<file path="src/rtl/elevator_pkg.sv">
// Shared definitions for the elevator controller: default floor count,
// floor-index width and the FSM state encoding.
package elevator_pkg;

  localparam int NUM_FLOORS_DEF = 4;

  // Width of a floor index; never zero, even for a single-floor build.
  function automatic int floorWidth(input int n);
    return (n > 1) ? $clog2(n) : 1;
  endfunction

  localparam int FLOOR_W = floorWidth(NUM_FLOORS_DEF);

  localparam logic [1:0] ST_IDLE   = 2'd0;
  localparam logic [1:0] ST_DOOR   = 2'd1;
  localparam logic [1:0] ST_MOVE   = 2'd2;
  localparam logic [1:0] ST_SETTLE = 2'd3;

endpackage

</file>
<file path="src/rtl/sync2.sv">
// Two-flop synchroniser for a single asynchronous level into the clk domain.
module sync2 (
  input  logic clk,
  input  logic reset,
  input  logic d,
  output logic q
);

  logic meta_q;
  logic sync_q;

  always_ff @(posedge clk or negedge reset) begin
    if (!reset) begin
      meta_q <= 1'b0;
      sync_q <= 1'b0;
    end else begin
      meta_q <= d;
      sync_q <= meta_q;
    end
  end

  assign q = sync_q;

endmodule

</file>
<file path="src/rtl/elevator_ctrl.sv">
// Single-car elevator controller: latches floor calls, serves them in the
// current travel direction first, and drives an external seconds counter.
module elevator_ctrl
  import elevator_pkg::*;
#(
  parameter int         NUM_FLOORS  = NUM_FLOORS_DEF,
  parameter logic [7:0] DOOR_SECS   = 8'd5,
  parameter logic [7:0] TRAVEL_SECS = 8'd3,
  localparam int        FW          = floorWidth(NUM_FLOORS)
) (
  input  logic                  clk,
  input  logic                  reset,
  input  logic [NUM_FLOORS-1:0] call_req,
  input  logic                  timer_done,
  output logic                  timer_en,
  output logic [7:0]            timer_seconds,
  output logic [FW-1:0]         cur_floor,
  output logic                  dir_up,
  output logic                  moving,
  output logic                  door_open,
  output logic [NUM_FLOORS-1:0] pending
);

  logic [1:0]            state_q, state_d;
  logic [FW-1:0]         floor_q, floor_d;
  logic                  dir_q, dir_d;
  logic [NUM_FLOORS-1:0] pend_q, pend_d;
  logic                  done_s;
  logic                  reqAbove, reqBelow;
  logic                  atTop, atBottom;

  sync2 u_sync (
    .clk   (clk),
    .reset (reset),
    .d     (timer_done),
    .q     (done_s)
  );

  always_comb begin
    reqAbove = 1'b0;
    reqBelow = 1'b0;
    for (int i = 0; i < NUM_FLOORS; i++) begin
      if (i > int'(floor_q)) reqAbove = reqAbove | pend_q[i];
      if (i < int'(floor_q)) reqBelow = reqBelow | pend_q[i];
    end
  end

  assign atTop    = (int'(floor_q) >= NUM_FLOORS - 1);
  assign atBottom = (floor_q == '0);

  // Clearing pending[cur_floor] on DOOR entry takes priority over a
  // simultaneous call; while the door is open that call is ignored.
  always_comb begin
    state_d = state_q;
    floor_d = floor_q;
    dir_d   = dir_q;
    pend_d  = pend_q | call_req;
    if (state_q == ST_DOOR) pend_d[floor_q] = 1'b0;
    case (state_q)
      ST_IDLE: begin
        if (pend_q[floor_q]) begin
          state_d         = ST_DOOR;
          pend_d[floor_q] = 1'b0;
        end else if (dir_q ? reqAbove : reqBelow) begin
          state_d = ST_MOVE;
        end else if (dir_q ? reqBelow : reqAbove) begin
          dir_d   = ~dir_q;
          state_d = ST_MOVE;
        end
      end
      ST_DOOR: begin
        if (done_s) state_d = ST_SETTLE;
      end
      ST_MOVE: begin
        if (done_s) begin
          if (dir_q && !atTop)         floor_d = floor_q + 1'b1;
          else if (!dir_q && !atBottom) floor_d = floor_q - 1'b1;
          state_d = ST_SETTLE;
        end
      end
      default: begin
        // SETTLE holds the counter enable low until the stale done clears.
        if (!done_s) state_d = ST_IDLE;
      end
    endcase
  end

  always_ff @(posedge clk or negedge reset) begin
    if (!reset) begin
      state_q <= ST_IDLE;
      floor_q <= '0;
      dir_q   <= 1'b1;
      pend_q  <= '0;
    end else begin
      state_q <= state_d;
      floor_q <= floor_d;
      dir_q   <= dir_d;
      pend_q  <= pend_d;
    end
  end

  assign timer_en      = (state_q == ST_DOOR) || (state_q == ST_MOVE);
  assign timer_seconds = (state_q == ST_DOOR) ? DOOR_SECS :
                         (state_q == ST_MOVE) ? TRAVEL_SECS : 8'd0;
  assign moving        = (state_q == ST_MOVE);
  assign door_open     = (state_q == ST_DOOR);
  assign cur_floor     = floor_q;
  assign dir_up        = dir_q;
  assign pending       = pend_q;

endmodule

</file>
<file path="config.mk">
export PLATFORM = ihp-sg13g2
export DESIGN_NAME = elevator_ctrl
export DESIGN_NICKNAME = d
export VERILOG_FILES = /design/src/rtl/elevator_pkg.sv /design/src/rtl/sync2.sv /design/src/rtl/elevator_ctrl.sv
export SDC_FILE = /design/constraint.sdc
export NUM_CORES = 1
export LEC_CHECK = 0
export BUFFER_PORTS_ARGS = -buffer_cell sg13g2_buf_2
export CAP_MARGIN = 20
export CORE_AREA = 25 25 88 91
export CTS_CLUSTER_SIZE = 4
export DETAILED_ROUTE_END_ITERATION = 16
export DIE_AREA = 0 0 113 116
export PLACE_DENSITY_LB_ADDON = 0.15
export SLEW_MARGIN = 20
export SYNTH_ARGS = -nofsm -noshare
export SYNTH_HDL_FRONTEND = slang
export SYNTH_HIERARCHICAL = 1
export SYNTH_SLANG_ARGS = --single-unit
</file>
<file path="constraint.sdc">
create_clock -name clk -period 1.32 [get_ports clk]
set_input_delay 0.066 -clock clk [delete_from_list [all_inputs] [get_ports clk]]
set_output_delay 0.066 -clock clk [all_outputs]
set_load 0.05 [all_outputs]
</file>
==> results of run 1 <==
-- placed cells by master (no fill, tap or decap) --
cell type	Yosys	routed
buf_1	8	8
inv_1	4	5
and2_1	1	1
o21ai_1	9	9
dfrbpq_1	11	11
tielo	1	5
a22oi_1	1	1
a221oi_1	3	3
nand3_1	1	1
nor2b_2	1	1
nor3_1	5	5
nor2_1	15	15
a21o_1	1	1
nand2_1	2	2
nor2b_1	3	3
mux4_1	1	1
a21oi_1	3	3
or3_1	5	5
nand2b_1	1	1
dlygate4sd3_1	0	1
or2_1	2	2
buf_2	0	22
-- routing by layer --
metal,vias to the layer above,global-route usage
Metal1,324,-
Metal2,278,0.0693
Metal3,5,0.0510
Metal4,0,0
Metal5,-,0
-- through the flow --
stage | power [uW] | instances | utilization | instance area [um^2]
after floorplan | 1200 | 85 | - | 1230
after global placement | 1390 | 101 | 0.339 | 1360
after detailed placement | 1390 | 101 | 0.339 | 1360
after CTS | 1510 | 106 | 0.351 | 1410
after global routing | 1590 | 106 | 0.351 | 1410
final | 1500 | 106 | 0.351 | 1410
-- critical path, delay by kind of cell (launching register included) --
kind | cells | cell delay [ns]
buffers and inverters | 2 | 0.31
AO/OA/AOI/OAI | 2 | 0.25
flip-flops | 1 | 0.28
AND/OR/NAND/NOR | 1 | 0.08
-- repair_timing --
action / CTS / global route
setup buffers: 0 / 0
hold buffers: 1 / 0
resized for setup: 0 / 0
endpoints found under the hold margin: 1 / 0
-- where the power goes --
part | internal (uW) | switching, uW
Combinational | 237 | 490
Sequential | 559 | 91.3
Clock | 47.7 | 70.2
Total | 844 | 651
-- layout make-up --
type / count / area share
sequential: 11 / 0.383
multi-input combinational: 54 / 0.378
timing repair buffer: 28 / 0.175
tie: 5 / 0.0258
clock buffer: 3 / 0.0193
inverter: 4 / 0.0155
clock inverter: 1 / 0.00387
-- registers in the layout (all words and copies together), names as in the netlist --
register and flops:
cur_floor 2, dir_up 1, pending 4, state_q 2
u_sync/meta_q 1, u_sync/q 1
-- cells by family (layout without fill, tap and decap cells) --
kind of cell | Yosys count | in the layout | synth area share
multiplexers | 1 | 1 | 0.0317
other | 1 | 5 | 0.00604
flip-flops | 11 | 11 | 0.449
AND/OR/NAND/NOR | 36 | 36 | 0.264
buffers and inverters | 15 | 36 | 0.103
AO/OA/AOI/OAI | 17 | 17 | 0.146
-- worst min-delay path by stage --
stage                 from       endpoint  slack [ns]  cells after the start
2_1_floorplan   timer_done  u_sync/meta_q         0.1                      0
3_3_place_gp    timer_done  u_sync/meta_q        0.16                      1
3_5_place_dp    timer_done  u_sync/meta_q        0.16                      1
4_1_cts        call_req[0]     pending[0]        0.06                      3
5_1_grt        call_req[0]     pending[0]        0.07                      3
6_report       call_req[2]     pending[2]        0.07                      3
==> key figures, run 1 <==
Layout
  • Filler instances: 276
  • N_diodes: 0
  • Share of cells above drive strength 1: 0.217
  • Nets: 114
  • Area delta synth->final: 17.2%
  • Area of the multi-input gates: approximately 530 um^2
  • Sequential cell area: 539 um^2

Synth
  • Post-synth cell types: 21
  • Syn Area/Cell: 14.8 um^2
  • Ys Warns: 4
  • Synth area leader: dfrbpq_1
  • Post-Syn Area: approximately 1200 um^2
  • Most frequent cell after synthesis: nor2_1
  • Synth area leaders: dfrbpq_1 (45%), nor2_1 (9.1%), o21ai_1 (6.8%)
  • Yosys top cell area share: 0.449
  • Synth top cells by count: nor2_1 (15), dfrbpq_1 (11), o21ai_1 (9), buf_1 (8)
  • Prevailing post-synth register cell: dfrbpq_1
  • Yosys reg bits: 11
  • Sequential-to-total area share from yosys stat: 0.449
  • Post-Syn Instances: 81

Hold path
  • Hold Path Class: input port to flip-flop

Clock network
  • Clock root buffer: buf_2
  • Worst-case clock buffer depth: 2
  • Skew-Pair Late Insertion Delay: 0.17 ns
  • Clk slew on worst S/H paths: around 0.070 ns
  • CTS buffer count: 3
  • CTS tree: built
  • # clock sinks: 11
  • H-Tree Depth: 1

Route
  • Drt drc: 0
  • Routed wl Metal3: 1200 um
  • Top Layer Used: Metal4
  • WL per Instance: 24.3 um
  • DR vias: a little over 600
  • Metal2 WL: 1350 um
  • Post-DRT Antenna Nets: 0
  • Via density: 5.73
  • Drt pass-1 iters: 4
  • Final WL: approximately 2600 um
  • Iteration-0 DRC Markers: 42
  • WL Metal4: 26 um

GRT
  • Pin count of the biggest net entering global routing: 9
  • Initial antenna violation count: 0
  • First-pass GRT wire length: 4320 um
  • Vias in the first global route: 659
  • GRT Total Usage: 0.0297
  • Total congestion overflow: 0

STA
  • Max-fanout violation count: 0
  • Final setup violation count: 0
  • Period minus WS final: 1.05 ns
  • Crit path setup slack, layout: about 0.27 ns
  • Final slew viol count: 0
  • Final Hold Fails: 0
  • Hold WS: 0.0674 ns
  • Unrepaired setup endpoints after global routing: no
  • Maximum clock frequency: 950 MHz
  • Skew final: 0.00296 ns
  • Worst-Margin Slew: 0.161 ns
  • Max-slew headroom: 0.936
  • Setup tns final: 0 ns
  • Final period utilization: 0.797

Worst setup path
  • Worst reg-to-reg setup slack: 0.27 ns
  • Cells along the critical path: buf_1 -> inv_1 -> o21ai_1 -> nand2_1 -> a22oi_1
  • CP Class: flip-flop to flip-flop
  • Arr. time, crit path: 1.09 ns
  • Setup crit end kind: flip-flop
  • Startpoint types: flip-flop
  • Crit path capture: dir_up
  • Maximum fanout along the worst path: 8
  • Reg-to-Reg End: dir_up
  • Required @ worst endpoint: 1.36 ns
  • CP max stage delay: about 0.28 ns
  • Reg2reg start: cur_floor[0]
  • Reg2reg path depth: 5
  • Slowest CP cell: dfrbpq_1
  • Critical Path Start: cur_floor[0]

Die
  • Core ar.: 4010 um^2
  • Die area: ~13000 um^2
  • Die Wd: 113 um
  • Die Y: 116 um
  • Starting density of the core: 0.300
  • N_taps: 0
  • IO Pins: 25
  • Standard-cell rows: 17

Placement
  • PortBufs: 19
  • Worst slack at placement: 0.334 ns
  • DP HPWL: 2100 um
  • Routability congestion estimate: 0.481

Job
  • Max-capacitance violation count: 0

Power and ir drop
  • Maximum VDD drop: 5950 uV
  • Power per cell area: 1060 nW/um^2
  • Leak pwr: 0.166 uW

Outcome
  • Status: completed
Note: power is estimated with default switching activity, not from simulation.
==> inputs of run 2 (changes only) <==
==> constraint.sdc (replaced) <==
create_clock -name clk -period 1.05 [get_ports clk]
set_input_delay 0.0525 -clock clk [delete_from_list [all_inputs] [get_ports clk]]
set_output_delay 0.0525 -clock clk [all_outputs]
set_load 0.05 [all_outputs]
==> run 2 against run 1 <==
  * Utilization grew 0.41 points
  * Combinational power grew 30%
  * Critical path type unchanged
  * Fmax grew 9.5%
  * Critical endpoint is now state_q[1]
  * Worst hold slack lost 0.025 ns
==> key figures, run 2 (synthesis gave the netlist of run 1 again) <==
Worst setup path
  • Required @ worst endpoint: 1.12 ns (was 1.36 ns)
  • Maximum fanout along the worst path: 6 (was 8)
  • CP max stage delay: 0.23 ns (was 0.28 ns)
  • Startpoint types: flip-flop (unchanged)
  • Slowest CP cell: dfrbpq_1 (unchanged)
  • Critical Path Start: pending[0] (was cur_floor[0])
  • Cells along the critical path: buf_1 -> or3_1 -> a221oi_1 -> nor3_1 -> a21o_1 (was buf_1 -> inv_1 -> o21ai_1 -> nand2_1 -> a22oi_1)
  • Arr. time, crit path: 1.03 ns (was 1.09 ns)
  • Setup crit end kind: flip-flop (unchanged)
  • CP Class: flip-flop to flip-flop (unchanged)
  • Reg2reg start: pending[0] (was cur_floor[0])

Clock network
  • Clk slew on worst S/H paths: 0.07 ns (about the same)
  • Clock root buffer: buf_2 (unchanged)
  • H-Tree Depth: 1 (unchanged)
  • CTS buffer count: 3 (unchanged)
  • Worst-case clock buffer depth: 2 (unchanged)
  • CTS tree: built (unchanged)
  • # clock sinks: 11 (unchanged)
  • Setup repair bufs after CTS: 0 (unchanged)
  • CTS hold repair buffers: 1 (unchanged)
  • Resize count post-CTS: 0 (unchanged)
  • Skew-Pair Late Insertion Delay: 0.17 ns (about the same)

Hold path
  • HP Start: call_req[1] (was call_req[2])
  • Hold Path Class: input port to flip-flop (unchanged)

Route
  • Top Layer Used: Metal4 (unchanged)
  • Post-DRT Antenna Nets: 0 (unchanged)
  • Metal2 WL: 1530 um (was 1350 um)
  • Routed wl Metal3: 1260 um (was 1200 um)
  • DR vias: 619 (was 607)
  • WL per Instance: 26.0 um (was 24.3 um)
  • WL Metal4: 2 um (was 26 um)
  • Drt pass-1 iters: 4 (unchanged)
  • Via density: 5.79 (was 5.73)
  • Drt drc: 0 (unchanged)
  • Final WL: 2790 um (was 2580 um)
  • Iteration-0 DRC Markers: 23 (was 42)

Die
  • Die area: 13100 um^2 (unchanged)
  • N_taps: 0 (unchanged)
  • Die Y: 116 um (unchanged)
  • IO Pins: 25 (unchanged)
  • Starting density of the core: 0.300 (unchanged)
  • Core ar.: 4010 um^2 (unchanged)
  • Die Wd: 113 um (unchanged)
  • Standard-cell rows: 17 (unchanged)

Power and ir drop
  • Comb power frac: 0.491 (was 0.486)
  • P_sw: 834 uW (was 651 uW)
  • Clock Power Share: 0.082 (was 0.079)
  • Final total power: 1920 uW (was 1500 uW)
  • Power Internal: 1090 uW (was 844 uW)
  • Seq pwr share: 0.427 (was 0.435)
  • Maximum VDD drop: 5730 uV (was 5950 uV)
  • Leak pwr: 0.167 uW (was 0.166 uW)
  • Switching Share: 0.435 (was 0.436)
  • Power per cell area: 1350 nW/um^2 (was 1060 nW/um^2)

STA
  • Hold WS: 0.0425 ns (was 0.0674 ns)
  • Final Hold Fails: 0 (unchanged)
  • Final setup violation count: 0 (unchanged)
  • Final period utilization: 0.915 (was 0.797)
  • Setup tns final: 0 ns (unchanged)
  • Worst-Margin Slew: 0.212 ns (was 0.161 ns)
  • Period minus WS final: 0.961 ns (was 1.05 ns)
  • Max-fanout violation count: 0 (unchanged)
  • Max-slew headroom: 0.916 (was 0.936)
  • Skew final: 0.00435 ns (was 0.00296 ns)
  • Unrepaired setup endpoints after global routing: no (unchanged)
  • Final slew viol count: 0 (unchanged)
  • Maximum clock frequency: 1040 MHz (was 950 MHz)

Layout
  • Final Cell Area: 1420 um^2 (was 1410 um^2)
  • Area delta synth->final: 18.6% (was 17.2%)
  • N_diodes: 0 (unchanged)
  • Nets: 115 (was 114)
  • Most common cell after layout, fill and taps aside: buf_2 (unchanged)
  • Share of cells above drive strength 1: 0.252 (was 0.217)
  • Max reg flops: 4 (unchanged)
  • Fin util: 0.355 (was 0.351)
  • Most frequent cells in the layout: buf_2 (23), nor2_1 (15), dfrbpq_1 (10) (was buf_2 (22), nor2_1 (15), dfrbpq_1 (11))

Placement
  • DP HPWL: 2180 um (was 2100 um)
  • Routability congestion estimate: 0.489 (was 0.481)
  • PortBufs: 19 (unchanged)
  • Area after DPL: 1380 um^2 (was 1360 um^2)

Outcome
  • Status: completed (unchanged)

GRT
  • Initial antenna violation count: 0 (unchanged)
  • First-pass GRT wire length: 4310 um (was 4320 um)
  • Total congestion overflow: 0 (unchanged)
  • Vias in the first global route: 657 (was 659)
  • GRT Total Usage: 0.0305 (was 0.0297)
  • Pin count of the biggest net entering global routing: 9 (unchanged)

Job
  • Max-capacitance violation count: 0 (unchanged)
run 2: cell types whose count changed in the layout (fill, tap and decap cells not counted), sizes merged:
| cell | change |
|---|---|
| buf | +1 |
run 2: final cells by class:
type	count	area (um^2)
timing repair buffer	29	256
fill	273	2590
clock buffer	3	27.2
tie	5	36.3
multi-input combinational	54	537
clock inverter	1	5.44
inverter	4	21.8
sequential	11	541
run 2: final timing paths:
path	endpoint	slack (ns)	cells after the start
min reg2reg	u_sync/q	0.21	0
max	state_q[1]	0.09	5
min	pending[1]	0.04	3
min in group asynchronous	pending[2]	0.08	1
max reg2reg	state_q[1]	0.09	5
max in group asynchronous	cur_floor[1]	0.69	2
run 2: per-layer routing:
layer	vias to the layer above	track usage
Metal1	326	-
Metal2	291	0.0700
Metal3	2	0.0529
Metal4	0	0.000352
Metal5	-	0
run 2: critical path, delay by kind of cell, from the launching register on:
kind,cells,cell delay [ns]
AND/OR/NAND/NOR,2,0.23
buffers and inverters,1,0.13
flip-flops,1,0.23
AO/OA/AOI/OAI,2,0.25
run 2: power groups by stage:
stage	Sequential (uW)	Combinational (uW)	Clock (uW)
floorplan	898	633	0
global placement	828	949	0
detailed placement	829	948	0
CTS	819	954	161
global route	835	1020	180
finish	820	942	158
run 2: stage by stage:
step	cells	setup WS [ns]
floorplan	85	0.0188
global placement	102	0.129
detailed placement	102	0.115
CTS	107	0.0904
global route	107	0.00666
finish	107	0.0890
==> inputs of run 3 (changes only) <==
==> constraint.sdc (replaced) <==
create_clock -name clk -period 1 [get_ports clk]
set_input_delay 0.05 -clock clk [delete_from_list [all_inputs] [get_ports clk]]
set_output_delay 0.05 -clock clk [all_outputs]
set_load 0.05 [all_outputs]
==> run 3 against run 2 <==
  * Register-to-register slack lost 0.02 ns
  * Non-clock buffer count unchanged
  * Sequential cell count is the same
  * Combinational power rose by 3.1%
==> key figures, run 3 (synthesis gave the netlist of run 1 again) <==
Outcome
  • Status: completed (unchanged)

STA
  • Hold WS: 0.0517 ns (was 0.0425 ns)
  • Final Hold Fails: 0 (unchanged)
  • Worst-Margin Slew: 0.151 ns (was 0.212 ns)
  • Setup tns final: 0 ns (unchanged)
  • Skew final: 0.00555 ns (was 0.00435 ns)
  • Final period utilization: 0.930
  • Maximum clock frequency: 1080 MHz
  • Unrepaired setup endpoints after global routing: no (unchanged)
  • Max-fanout violation count: 0 (unchanged)
  • Final setup violation count: 0 (unchanged)
  • Final slew viol count: 0 (unchanged)
  • Period minus WS final: 0.930 ns
  • Max-slew headroom: 0.940 (was 0.916)

Power and ir drop
  • P_sw: 857 uW (was 834 uW)
  • Power per cell area: 1400 nW/um^2 (was 1350 nW/um^2)
  • Seq pwr share: 0.437 (was 0.427)
  • Maximum VDD drop: 8940 uV (was 5730 uV)
  • Final total power: 2000 uW (was 1920 uW)
  • Clock Power Share: 0.077 (was 0.082)
  • Switching Share: 0.429 (was 0.435)
  • Leak pwr: 0.164 uW (was 0.167 uW)
  • Comb power frac: 0.486 (was 0.491)
  • Power Internal: 1140 uW (was 1090 uW)

GRT
  • Vias in the first global route: 610 (was 657)
  • First-pass GRT wire length: 4170 um (was 4310 um)
  • Initial antenna violation count: 0 (unchanged)
  • Total congestion overflow: 0 (unchanged)
  • GRT Total Usage: 0.0295 (was 0.0305)
  • Pin count of the biggest net entering global routing: 9 (unchanged)

Layout
  • Max reg flops: 4 (unchanged)
  • Share of cells above drive strength 1: 0.262 (was 0.252)
  • Area delta synth->final: 18.7% (was 18.6%)
  • Most common cell after layout, fill and taps aside: buf_2 (unchanged)
  • Most frequent cells in the layout: buf_2 (23), nor2_1 (15), o21ai_1 (9), dfrbpq_1 (9), buf_1 (8) (was buf_2 (23), nor2_1 (15), dfrbpq_1 (10))
  • N_diodes: 0 (unchanged)
  • Nets: 115 (unchanged)

Die
  • Die area: 13100 um^2 (unchanged)
  • Die Y: 116 um (unchanged)
  • Standard-cell rows: 17 (unchanged)
  • Starting density of the core: 0.300 (unchanged)
  • Core ar.: 4010 um^2 (unchanged)
  • N_taps: 0 (unchanged)
  • IO Pins: 25 (unchanged)
  • Die Wd: 113 um (unchanged)

Clock network
  • Resize count post-CTS: 0 (unchanged)
  • Setup repair bufs after CTS: 0 (unchanged)
  • Clock root buffer: buf_2 (unchanged)
  • Worst-case clock buffer depth: 2 (unchanged)
  • CTS buffer count: 3 (unchanged)
  • H-Tree Depth: 1 (unchanged)
  • Clk slew on worst S/H paths: 0.07 ns (about the same)
  • # clock sinks: 11 (unchanged)
  • CTS tree: built (unchanged)
  • CTS hold repair buffers: 1 (unchanged)
  • Skew-Pair Late Insertion Delay: 0.17 ns (about the same)

Route
  • Final WL: 2630 um (was 2790 um)
  • DR vias: 571 (was 619)
  • Iteration-0 DRC Markers: 28 (was 23)
  • Post-DRT Antenna Nets: 0 (unchanged)
  • Drt drc: 0 (unchanged)
  • Via density: 5.34 (was 5.79)
  • WL per Instance: 24.5 um (was 26.0 um)
  • Drt pass-1 iters: 3 (was 4)

Worst setup path
  • CP Class: flip-flop to output pin (was flip-flop to flip-flop)
  • Slowest CP cell: dfrbpq_1 (unchanged)
  • CP max stage delay: 0.27 ns (was 0.23 ns)
  • Required @ worst endpoint: 0.95 ns (was 1.12 ns)
  • Maximum fanout along the worst path: 7 (was 6)
  • Setup crit end kind: output pin (was flip-flop)
  • Startpoint types: flip-flop (unchanged)
  • Cells along the critical path: nor2b_2 -> or2_2 -> buf_2 (was buf_1 -> or3_1 -> a221oi_1 -> nor3_1 -> a21o_1)
  • Arr. time, crit path: 0.88 ns (was 1.03 ns)

Placement
  • DP HPWL: 2150 um (was 2180 um)
  • Routability congestion estimate: 0.470 (was 0.489)
  • PortBufs: 19 (unchanged)

Hold path
  • Hold Path Class: input port to flip-flop (unchanged)

Job
  • Max-capacitance violation count: 0 (unchanged)
run 3: power by group through the flow:
stage	Clock (uW)	Combinational, uW	Sequential, uW
floorplan	0	665	944
global placement	0	984	880
detailed placement	0	985	882
CTS	159	990	873
global route	176	1040	892
finish	154	971	872
run 3: path summary, 6_finish.rpt:
path	start	endpoint	cells past startpoint	slack, ns
max	state_q[1]	timer_en	3	0.07
min	call_req[2]	pending[2]	3	0.05
max reg2reg	state_q[1]	cur_floor[1]	4	0.07
min reg2reg	u_sync/meta_q	u_sync/q	0	0.20
max in group asynchronous	reset	state_q[1]	2	0.67
min in group asynchronous	reset	u_sync/meta_q	1	0.12
run 3: stage by stage:
step           cell area, um^2  cells  utilization  setup WS, ns
2_1_floorplan             1240     85            -       -0.0252
3_3_place_gp              1380    102        0.343         0.119
3_5_place_dp              1380    102        0.343         0.106
4_1_cts                   1430    107        0.356        0.0613
5_1_grt                   1430    107        0.356       0.00368
6_report                  1430    107        0.356        0.0698
run 3: layout make-up:
cell class,count,area [um^2]
clock buffer,3,27.2
inverter,4,21.8
timing repair buffer,29,256
fill,277,2580
multi-input combinational,54,537
clock inverter,1,5.44
sequential,11,543
tie,5,36.3
run 3: critical path, delay by kind of cell (launching register included):
family / cells / cell delay (ns)
buf+inv: 1 / 0.14
flops: 1 / 0.27
simple gates: 2 / 0.30
run 3: routing by layer:
metal,share of wire,vias up,GRT usage,wire [um]
Metal5,0,-,0,0
Metal4,0,0,0,0
Metal3,0.43,0,0.0476,1130
Metal2,0.57,248,0.0728,1500
Metal1,-,323,-,-
